### src/rtl/serial_add_ctrl.sv
// Bit-serial adder sequencer: one shared full-adder cell, one bit per clock, LSB first.
// Operands are captured on accept; the result is held in DONE until the consumer takes it.
module serial_add_ctrl #(
    parameter int WIDTH = 11,
    localparam int CNT_W = $clog2(WIDTH)
) (
    input  logic             clk,
    input  logic             rst,
    input  logic             in_valid,
    output logic             in_ready,
    input  logic [WIDTH-1:0] a,
    input  logic [WIDTH-1:0] b,
    input  logic             cin,
    output logic             out_valid,
    input  logic             out_ready,
    output logic [WIDTH-1:0] sum,
    output logic             cout,
    output logic             busy
);

    // Handshakes: a transfer happens on a rising edge where valid && ready are both high.
    // in_ready depends only on state; in_valid is neither queued nor remembered while busy.
    typedef enum logic [1:0] {
        IDLE = 2'd0,
        RUN  = 2'd1,
        DONE = 2'd2
    } state_t;

    state_t             state_q;
    state_t             state_d;
    logic [WIDTH-1:0]   opa;
    logic [WIDTH-1:0]   opb;
    logic               carry;
    logic [CNT_W-1:0]   idx;
    logic               bit_a;
    logic               bit_b;
    logic               s;
    logic               c;
    logic               last_bit;

    assign bit_a    = opa[idx];
    assign bit_b    = opb[idx];
    assign s        = bit_a ^ bit_b ^ carry;
    assign c        = (bit_a & bit_b) | (carry & (bit_a | bit_b));
    assign last_bit = (idx == CNT_W'(WIDTH - 1));

    assign in_ready  = (state_q == IDLE);
    assign out_valid = (state_q == DONE);
    assign busy      = (state_q != IDLE);

    always_ff @(posedge clk) begin
        if (rst) begin
            state_q <= IDLE;
        end else begin
            state_q <= state_d;
        end
    end

    always_comb begin
        state_d = state_q;
        case (state_q)
            IDLE:    if (in_valid) state_d = RUN;
            RUN:     if (last_bit) state_d = DONE;
            DONE:    if (out_ready) state_d = IDLE;
            default: state_d = IDLE;
        endcase
    end

    always_ff @(posedge clk) begin
        if (rst) begin
            opa   <= '0;
            opb   <= '0;
            carry <= 1'b0;
            idx   <= '0;
            sum   <= '0;
            cout  <= 1'b0;
        end else begin
            case (state_q)
                IDLE: begin
                    if (in_valid) begin
                        opa   <= a;
                        opb   <= b;
                        carry <= cin;
                        sum   <= '0;
                        idx   <= '0;
                    end
                end
                RUN: begin
                    sum[idx] <= s;
                    carry    <= c;
                    // The final carry is the only path to cout; sum wraps modulo 2^WIDTH.
                    if (last_bit) begin
                        cout <= c;
                    end else begin
                        idx <= idx + CNT_W'(1);
                    end
                end
                default: ;
            endcase
        end
    end

endmodule

### config.mk
export PLATFORM = asap7
export DESIGN_NAME = serial_add_ctrl
export DESIGN_NICKNAME = d
export VERILOG_FILES = /design/src/rtl/serial_add_ctrl.sv
export SDC_FILE = /design/constraint.sdc
export NUM_CORES = 1
export LEC_CHECK = 0
export BUFFER_PORTS_ARGS = -buffer_cell BUFx2_ASAP7_75t_R
export CORE_ASPECT_RATIO = 0.9
export CORE_MARGIN = 1
export CORE_UTILIZATION = 51
export CORNER = TC
export DETAILED_ROUTE_END_ITERATION = 16
export PLACE_DENSITY_LB_ADDON = 0.15
export SLEW_MARGIN = 20
export SYNTH_ARGS = -nofsm -noshare
export SYNTH_HDL_FRONTEND = slang
export SYNTH_SLANG_ARGS = --single-unit
### constraint.sdc
# times in ps, capacitances in fF
create_clock -name clk -period 590 [get_ports clk]
set_input_delay 0 -clock clk [delete_from_list [all_inputs] [get_ports clk]]
set_output_delay 0 -clock clk [all_outputs]
set_load 2 [all_outputs]
=== After elaboration in Yosys (flattened, before gate mapping) ===
Cells that the tools add are included.

* Bits in registers: 41
* Bits in latches: 0
* Bits in writable memories: 0
* ROM bits: 0
* Bits of input ports: 27
* Output and inout bits: 15
* Memories: 0

* Add/sub/neg operators: 1
* Multiply operators: 0
* Divide/modulo/power cells: 0
* Order comparisons: 2
* Equal/unequal tests: 7
* Shifts and indexed selects: 0
* Mux-type cells: 18
* Bitwise operators: 6
* Reduce and logical (&&, ||, !) cells: 9

{| class="wikitable"
|+ Operators with widths
! kind !! count
|-
| $pmux W11 S2 || 1
|-
| $bwmux W11 || 1
|-
| $mux W11 || 1
|-
| $bmux W1 S4 || 2
|-
| $mux W4 || 2
|-
| $pmux W4 S2 || 1
|-
| $mux W2 || 3
|-
| $ne A2 B2 Y1 const B || 3
|-
| $pmux W2 S3 || 1
|-
| $reduce_and A2 Y1 || 3
|-
| $reduce_and A3 Y1 || 2
|-
| $lt A4 B5 Y1 const B || 1
|-
| $add A4 B1 Y4 const B || 1
|-
| $demux W1 S4 || 1
|-
| $eq A4 B4 Y1 const B || 1
|-
| $ge A4 B1 Y1 const B || 1
|-
| $mux W1 || 4
|-
| $reduce_bool A2 Y1 || 2
|-
| $and A1 B1 Y1 || 2
|-
| $eq A2 B1 Y1 const B || 1
|-
| $eq A2 B2 Y1 const B || 1
|-
| $logic_not A2 Y1 || 1
|-
| $ne A2 B1 Y1 const B || 1
|-
| $or A1 B1 Y1 || 2
|-
| 3 further kinds || 4
|}

=== Depth between registers and ports, before layout ===
Gate-level depths: netlist (run 1).

* Depth in word-level cells: 6
* Depth in mapped cells: 9

=== Worst setup path after synthesis (run 1) ===
OpenSTA, ideal clock, no wires.

* Kind: reg-to-reg
* From: reg idx[1]
* To: reg sum[8]
* Setup time: 18.0 ps
* Data arrival time: 337.4 ps
* Data required time: 572.0 ps
* Setup slack: 234.7 ps
* Cell stages (with the launch flop): 10
* Path buffers: 3
* Path through: DFFHQNx1 -> BUFx4f -> BUFx3 -> OA211x2 -> OA211x2 -> AOI211x1 -> FAx1 -> BUFx2 -> AND4x1 -> OA21x2

* Word-level cells in the longest chain between the ends: 6
* Elaborated cells between the ends (all ways): 13
* Classes of those cells: order compare (2); mux (8); bitwise (2); reduce/logical (1)

{| class="wikitable"
|+ Ends and longest elaborated chain
! element !! RTL line !! text
|-
| start: declaration || 34 || <nowiki>logic [CNT_W-1:0] idx;</nowiki>
|-
| start signal: assignment || 95 || <nowiki>idx <= idx + CNT_W'(1);</nowiki>
|-
| $lt A4 B5 Y1 (implied by the code) (tied with other cells) || 89 || <nowiki>sum[idx] <= s;</nowiki>
|-
| $logic_and A1 B1 Y1 (implied by the code) (tied with other cells) || 89 ||
|-
| $mux W1 (implied by the code) / $xor A1 B1 Y1 (equally long branches) || 89, 43 ||
|-
| $demux W1 S4 / $xor A1 B1 Y1 (equally long branches) || 89, 43 ||
|-
| $bwmux W11 (*) || 89 ||
|-
| $pmux W11 S2 (*) || 78 || <nowiki>case (state_q)</nowiki>
|-
| end signal: indexed assignment || 89 ||
|-
| end: declaration || 16 || <nowiki>output logic [WIDTH-1:0] sum,</nowiki>
|}

Every way passes the cells marked *; elsewhere a longest branch is shown, timed or not. The select of a mux whose other input is x is not followed.
A chain may end at the register's enable or synchronous reset.

=== Final worst setup path (run 1) ===
* From: reg idx[1]
* To: reg sum[7]

Same word-level chain as after synthesis.

==> results of run 1 <==
area by class of cell:
class | count | area share (%)
Clock buffer | 6 | 1.46
Inverter | 33 | 3.79
Multi-Input combinational cell | 151 | 41.4
Sequential cell | 41 | 30.8
Tap cell | 54 | 4.05
Timing Repair Buffer | 98 | 18.5
through the flow:
stage	hold WS, ps	utilization, %	cell area (um^2)	instances	setup slack, ps
after floorplan	12.8	-	31.1	242	235
after global placement	27.4	57.8	34.3	323	139
after detailed placement	27.6	57.8	34.3	323	135
after CTS	1.64	65.3	38.8	383	132
after global routing	1.52	65.3	38.8	383	113
final	3.45	65.3	38.8	383	127
report_power, final:
part	leakage, nW	internal, mW	switching [mW]
sequential	9.17	0.0874	0.00308
clock	0.648	0.0158	0.0253
combinational	24.4	0.0217	0.0200
state kept, by name, summed over array words and instances (netlist names):
register,count
carry,1
opb,11
state_q,2
idx,4
sum,11
cout,1
opa,11
worst max-delay path, stage by stage (launching register included):
cell	delay [ps]
DFFHQNx1	60
BUFx3	35
NAND2x1	12
OA211x2	35
OA211x2	33
AOI211x1	23
FAx1	164
INVx1	24
OR4x1	46
AOI21x1	13
kinds of logic after synthesis:
family	after synthesis	synth area share, %
compound gates	76	29.3
fa+ha+maj	1	0.656
simple gates	74	21.7
buf+inv	50	9.85
flops	41	38.4
routing by layer:
| layer | up-vias | routed length (um) | global-route usage, % |
|---|---|---|---|
| M3 | 131 | 301 | 16.5 |
| M4 | 33 | 57 | 3.18 |
| M1 | 1015 | - | - |
| M5 | 0 | 22 | 2.85 |
| M6 | 0 | 0 | 0 |
| M2 | 1304 | 219 | 17.0 |
| M7 | - | 0 | 0 |
worst paths after layout:
kind,start,endpoint,slack (ps),depth (start not counted)
min reg2reg,sum[7],sum[7],70,2
max,idx[1],sum[7],127,9
min,in_valid,sum[7],3,4
max reg2reg,idx[1],sum[7],127,9
repair_timing:
action	in CTS	in global routing
hold endpoints to repair	28	0
resized for setup	0	0
setup buffers	0	0
hold buffers	54	0
cells in the final DEF, fill, tap and decap left out:
cell type / netlist / final
NAND2x2: 1 / 1
NOR2x1: 2 / 2
AND3x2: 1 / 1
AO21x2: 1 / 1
BUFx10: 0 / 1
OA21x2: 11 / 11
OR4x1: 5 / 5
NAND2x1: 26 / 26
AOI21x1: 5 / 5
INVx2: 2 / 2
OR3x1: 2 / 2
AND4x1: 5 / 5
OAI21x1: 1 / 1
AO21x1: 4 / 4
AND3x1: 12 / 12
AOI211x1: 7 / 7
INVx1: 31 / 31
BUFx2: 7 / 100
BUFx3: 6 / 3
OA221x2: 1 / 1
FAx1: 1 / 1
AO221x1: 1 / 1
AND2x2: 6 / 6
OR2x2: 13 / 13
AO32x1: 1 / 1
AND2x4: 1 / 1
DFFHQNx1: 41 / 41
OA211x2: 44 / 44
==> run summary, run 1 <==
outcome: finished clean
Crit Path Class: reg2reg
TritonCTS Buffers: 5
Synth warnings: 1
Pleak: 34.2 nW
final setup fails: 0
first-pass GRT wire length: 994 um
max_cap viols: 0
Layout area overhead: 24.9%
Post-Syn Instances: 242
leading area contributor after synthesis: DFFHQNx1
Synth Flop Type: DFFHQNx1
Req. time, crit path: 629 ps
setup_tns: 0 ps
final net count: 358
commonest cells in the netlist: OA211x2 (44), DFFHQNx1 (41), INVx1 (31)
Final Slew Violations: 0
Async S/R FF share, synth: 0%
max_slew headroom: 27.6%
Period minus WS final: 463 ps
vias post-DR: 2,483
clock tree sinks: 41
Pwr Total: 0.173 mW
Final period util: 78.4%
row count: 27
Die Area: 96.3 um^2
share of the yosys chip area belonging to registers: 38.4%
Vias per Instance: 6.48
post-synthesis cell area: 31.1 um^2
clk_skew: 5.34 ps
die extent in x: 10.2 um
num ports: 42
worst-path maximum fanout: 14
Peak Freq: 2160 MHz
Power Density: 4460 nW/um^2
Synth Area per Inst: 0.129 um^2
Remaining Overflow, GRT: 0
post-DP HPWL: 402 um
initial detailed-routing violation count: 49
Initial Util: 52.3%
CORE AREA: 59.4 um^2
die height: 9.41 um
Avg WL per Cell: 1.57 um
Inserted Diodes: 0
CTS clk-pin slew, worst paths: 36 ps
FF/Latch Area: 12.0 um^2
worst hold path class: in2reg
Yosys reg bits: 41
worst-skew pair later-pin latency: 54 ps
area of the multi-input gates: 16.1 um^2
share of post-route cells with drive strength above 1: 56.2%
CP Capture Type: register
Critical Path AT: 501 ps
TritonCTS clock tree: done
maximum level of the CTS H-tree: 2
synthesized net count: 270
DRC: 0
vias in the first global route: 2,386
Slew @ Worst Pin: 232 ps
maximum number of pins on one net before global-route repair: 41
synth unique cells: 29
fillcell total: 340
antenna viol nets, final: 0
Final GP Congestion: 0.536
first drt pass iteration count: 3
gr usage total: 8.12%
IO buf count: 41
post-synth top area share: 38.4%
Fin. Hold Viols: 0
crit path launch type: register
RSZ-0062 raised after global routing: no
Area contributors post-synth: DFFHQNx1 (38%), OA211x2 (17%), NAND2x1 (7.3%)
most common cell in the synthesized netlist: OA211x2
VDD IR max: 0.00110 V
Root Driver: BUFx2
maximum root-to-sink buffer count: 2
Total Wirelength: 601 um
Power figures use the tool's default switching activity.
==> run 2, diff against run 1 <==
Clock period 590 ps to 430 ps, I/O delays scaled along.
==> run summary, run 2 (synthesis results as in run 1) <==
outcome: finished clean
fillcell total: 338 (-0.59%)
maximum root-to-sink buffer count: 2 (unchanged)
vias in the first global route: 2,445 (+2.5%)
DRC: 0 (unchanged)
max_cap viols: 0 (unchanged)
gr usage total: 8.45% (+0.32 points)
area of the multi-input gates: 16.1 um^2 (unchanged)
sequential share of power: 51.6% (-0.6 points)
Layout area overhead: 27.7%
DP Cell Count: 329 (+1.9%)
sw power: 0.0695 mW (+44%)
Final GP Congestion: 0.543 (+1.3%)
initial detailed-routing violation count: 48 (-2.0%)
critical path's most frequent cell: OA211x2
TritonCTS clock tree: done
worst hold path class: in2reg
post-DP HPWL: 405 um (+0.70%)
first drt pass iteration count: 3 (unchanged)
VDD IR max: 0.00177 V (+62%)
CP Capture Type: register
Total Wirelength: 615 um (+2.3%)
vias post-DR: 2,503 (+0.81%)
Worst path slowest cell: DFFHQNx1
Remaining Overflow, GRT: 0 (unchanged)
Vias per Instance: 6.37 (-1.8%)
final net count: 366 (+2.2%)
Inserted Diodes: 0 (unchanged)
RSZ-0062 raised after global routing: no
Pleak: 35.8 nW (+4.7%)
die extent in x: 10.2 um (unchanged)
clock tree sinks: 41 (unchanged)
Root Driver: BUFx2
Critical Path AT: 397 ps (-104 ps)
Final period util: 83.1% (+4.8 points)
Bufs and invs on worst path: 3 (+1)
first-pass GRT wire length: 1040 um (+4.7%)
clk_skew: 5.30 ps (-0.0470 ps)
maximum level of the CTS H-tree: 2 (unchanged)
Die Area: 96.3 um^2 (unchanged)
CORE AREA: 59.4 um^2 (unchanged)
Initial Util: 52.3% (unchanged)
Slew @ Worst Pin: 218 ps (-13.9 ps)
most common cell after layout, fill and taps aside: BUFx2
Power Density: 6060 nW/um^2 (+36%)
Avg WL per Cell: 1.56 um (-0.27%)
CP Cell Sequence: BUFx6f, NAND2x1, OA211x2, OA211x2, AOI211x1, FAx1, BUFx3, INVx1, OR4x1, AOI21x1
Req. time, crit path: 470 ps (-159 ps)
row count: 27 (unchanged)
final setup fails: 0 (unchanged)
Worst path top cell family by delay: compound AO/OA/AOI/OAI gates
Net Sw Frac: 28.9% (+0.99 points)
Period minus WS final: 358 ps (-105 ps)
Final Slew Violations: 0 (unchanged)
Crit Path Class: reg2reg
antenna viol nets, final: 0 (unchanged)
Peak Freq: 2800 MHz (+29%)
num ports: 42 (unchanged)
die height: 9.41 um (unchanged)
TritonCTS Buffers: 5 (unchanged)
Post-CTS Resized: 0 (unchanged)
post-route insts no fill: 393 (+2.6%)
FF/Latch Area: 12.0 um^2 (unchanged)
max_slew headroom: 31.9% (+4.3 points)
crit path launch type: register
Fin. Hold Viols: 0 (unchanged)
worst-skew pair later-pin latency: 55 ps (about the same)
Clock power frac: 23.5% (-0.2 points)
worst-path maximum fanout: 16 (+2)
delay of the slowest cell on the worst path: 64 ps (-99 ps)
IO buf count: 41 (unchanged)
biggest regs: opa x11, opb x11, sum x11
CTS clk-pin slew, worst paths: 39 ps (+2 ps)
Gate power share: 24.9% (+0.8 points)
maximum number of pins on one net before global-route repair: 41 (unchanged)
Cell Int Power: 0.171 mW (+37%)
commonest cells after routing, fill and taps aside: BUFx2 (102), OA211x2 (44), DFFHQNx1 (41)
setup_tns: 0 ps (unchanged)
share of post-route cells with drive strength above 1: 57.5% (+1.3 points)
-- run 2: cell count changes in the layout (fill, tap and decap cells not counted), sizes merged --
cell	delta
INV	+1
BUF	+9
-- run 2: path summary, 6_finish.rpt --
| check | start | slack, ps | endpoint | depth (start not counted) |
|---|---|---|---|---|
| setup / recovery | idx[1] | 72 | sum[7] | 10 |
| hold / removal | a[3] | 4 | opa[3] | 4 |
| setup reg to reg | idx[1] | 72 | sum[7] | 10 |
| hold reg to reg | sum[1] | 72 | sum[1] | 2 |
-- run 2: power by group through the flow --
stage | Combinational (mW) | Clock (mW) | Sequential, mW
2_1_floorplan | 0.0439 | 0 | 0.128
3_3_place_gp | 0.0495 | 0 | 0.129
3_5_place_dp | 0.0497 | 0 | 0.129
4_1_cts | 0.0593 | 0.0569 | 0.124
5_1_grt | 0.0626 | 0.0593 | 0.125
6_report | 0.0598 | 0.0565 | 0.124
-- run 2: cell type report --
type / count / share of cell area, %
Clock buffer: 7 / 1.40
Clock inverter: 1 / 0.184
Inverter: 33 / 3.71
Multi-Input combinational cell: 151 / 40.5
Sequential cell: 41 / 30.1
Tap cell: 54 / 3.97
Timing Repair Buffer: 106 / 20.1
-- run 2: per-stage QoR --
stage	setup WS, ps	power [mW]	hold slack, ps	area [um^2]	utilization, %
floorplan	74.7	0.172	12.8	31.1	-
global placement	-11.1	0.179	27.6	35.0	58.8
detailed placement	-18.9	0.179	28.5	35.0	58.8
CTS	73.7	0.240	2.15	39.7	66.8
global route	58.3	0.247	0.965	39.7	66.8
finish	72.5	0.241	3.70	39.7	66.8
-- run 2: layer usage --
| metal | track usage (%) | part of all wire, % | wire (um) |
|---|---|---|---|
| M6 | 0 | 0 | 0 |
| M7 | 0 | 0 | 0 |
| M2 | 18.3 | 40 | 245 |
| M3 | 16.8 | 47 | 291 |
| M5 | 3.07 | 4.1 | 25 |
| M4 | 2.97 | 8.5 | 52 |
-- run 2: tightest hold or removal path: cells and delay by family --
kind | cells | cell delay, ps
buf+inv | 3 | 48
compound gates | 1 | 29
-- run 2: timing repair --
action,4_1_cts,5_1_grt
endpoints found under the hold margin,28,0
setup buffers,1,0
hold buffers,55,0
setup endpoints to repair,11,0
==> run 3, diff against run 2 <==
Clock period 430 ps to 353 ps, I/O delays scaled along.
==> run summary, run 3 (synthesis results as in run 1) <==
Final Core Density: 67.7% (+0.96 points)
vias post-DR: 2,495 (-0.32%)
DRC: 0 (unchanged)
Worst path slowest cell: DFFHQNx1
RSZ-0062 raised after global routing: yes
Root Driver: BUFx2
critical path's most frequent cell: OA211x2
Final Worst Setup Slack: -6.94 ps (-79.4 ps)
max_slew headroom: 69.3% (+37 points)
final net count: 372 (+1.6%)
biggest regs: opa x11, opb x11, sum x11
Worst path top cell family by delay: compound AO/OA/AOI/OAI gates
CP Capture Type: register
post-route insts no fill: 398 (+1.3%)
Remaining Overflow, GRT: 0 (unchanged)
most common cell after layout, fill and taps aside: BUFx2
DP Worst Slack: -2.06 ps (+16.8 ps)
TritonCTS clock tree: done
worst hold path startpoint: in_valid
first-pass GRT wire length: 1030 um (-1.2%)
DP Cell Count: 331 (+0.61%)
Peak Freq: 2780 MHz (-0.67%)
Total Wirelength: 626 um (+1.8%)
CTS clk-pin slew, worst paths: 36 ps (-3 ps)
crit path launch type: register
maximum number of pins on one net before global-route repair: 23 (-44%)
Final GP Congestion: 0.541 (-0.29%)
Bufs and invs on worst path: 3 (unchanged)
die height: 9.41 um (unchanged)
post-DP HPWL: 421 um (+3.8%)
maximum level of the CTS H-tree: 2 (unchanged)
Finished Cell Area: 40.3 um^2 (+1.4%)
num ports: 42 (unchanged)
R2R cell count: 10 (unchanged)
Crit Path Class: reg2reg
vias in the first global route: 2,436 (-0.37%)
worst hold stages: 4 (unchanged)
worst-path maximum fanout: 12 (-4)
Req. time, crit path: 396 ps (-74 ps)
Power Density: 7420 nW/um^2 (+22%)
Reg2Reg Setup Slack: -7 ps (-79 ps)
hold_ws: 4.18 ps (+0.485 ps)
failing checks: setup timing
initial detailed-routing violation count: 25 (-48%)
final setup fails: 5 (+5)
TritonCTS Buffers: 5 (unchanged)
first drt pass iteration count: 3 (unchanged)
Avg WL per Cell: 1.57 um (+0.51%)
Pleak: 36.8 nW (+2.6%)
share of post-route cells with drive strength above 1: 58.1% (+0.62 points)
Final period util: 102% (+19 points)
Layout area overhead: 29.5%
delay of the slowest cell on the worst path: 67 ps (+2 ps)
maximum root-to-sink buffer count: 2 (unchanged)
die extent in x: 10.2 um (unchanged)
clock tree sinks: 41 (unchanged)
Critical Path AT: 403 ps (+5 ps)
antenna viol nets, final: 0 (unchanged)
Period minus WS final: 360 ps (+2.41 ps)
CORE AREA: 59.4 um^2 (unchanged)
Inserted Diodes: 0 (unchanged)
max_cap viols: 0 (unchanged)
Slew @ Worst Pin: 98.4 ps (-119 ps)
Vias per Instance: 6.27 (-1.6%)
IO buf count: 41 (unchanged)
Worst R2R Start: idx[1]
Initial Util: 52.3% (unchanged)
Fin. Hold Viols: 0 (unchanged)
row count: 27 (unchanged)
worst hold path class: in2reg
reg2reg end: sum[10]
Final Slew Violations: 0 (unchanged)
worst-skew pair later-pin latency: 53 ps (about the same)
DP Area: 35.2 um^2 (+0.67%)
Die Area: 96.3 um^2 (unchanged)
gr usage total: 8.37% (-0.081 points)
outcome: complete, but fails checks
clk_skew: 5.04 ps (-0.255 ps)
VDD IR max: 0.00194 V (+9.4%)
hold endpoint: sum[7]
CP Cell Sequence: BUFx6f, NAND2x1, OA211x2, OA211x2, AOI211x1, FAx1, BUFx8, BUFx3, AND3x1, OA21x2
commonest cells after routing, fill and taps aside: BUFx2 (100), OA211x2 (44), DFFHQNx1 (41)
-- run 3: final cells by class --
type,instances,area [um^2]
Multi-Input combinational cell,151,16.1
Clock buffer,7,0.554
Timing Repair Buffer,112,8.63
Sequential cell,41,12.0
Inverter,33,1.47
Fill cell,325,19.2
Tap cell,54,1.57
-- run 3: timing repair --
| item | in CTS | in global routing |
|---|---|---|
| setup buffers | 1 | 6 |
| hold buffers | 53 | 0 |
| gates resized for setup | 0 | 1 |
| pin swaps | 1 | 1 |
| setup endpoints to repair | 1 | 2 |
| endpoints found under the hold margin | 28 | 0 |
-- run 3: per-stage QoR --
step                total power [mW]  setup TNS, ps
floorplan                      0.210              0
global placement               0.221              0
detailed placement             0.221          -2.06
CTS                            0.291          -5.73
global route                   0.307           -101
finish                         0.299          -17.5
-- run 3: how the worst max path moves through the flow --
stage / from / end / slack, ps / depth (start not counted)
2_1_floorplan: idx[1] / sum[8] / 4 / 9
3_3_place_gp: idx[1] / sum[7] / 2 / 10
3_5_place_dp: idx[1] / sum[7] / -2 / 10
4_1_cts: idx[1] / sum[7] / -6 / 10
5_1_grt: idx[1] / sum[7] / -16 / 10
6_report: idx[1] / sum[10] / -7 / 10
-- run 3: report_power, final --
part           switching [mW]  leakage (nW)  internal [mW]
logic                  0.0358          27.0         0.0467
registers             0.00519          9.17          0.146
clock network          0.0426         0.546         0.0224
-- run 3: layer usage --
| metal | part of all wire, % | global-route usage (%) | wire length, um |
|---|---|---|---|
| M7 | 0 | 0 | 0 |
| M6 | 0 | 0 | 0 |
| M5 | 3.8 | 2.71 | 24 |
| M4 | 8.5 | 3.14 | 53 |
| M3 | 51 | 17.9 | 319 |
| M2 | 37 | 16.6 | 229 |
-- run 3: tightest hold or removal path, stage by stage --
cell	delay, ps
BUFx2	13
BUFx2	20
AO221x1	32
AOI21x1	10
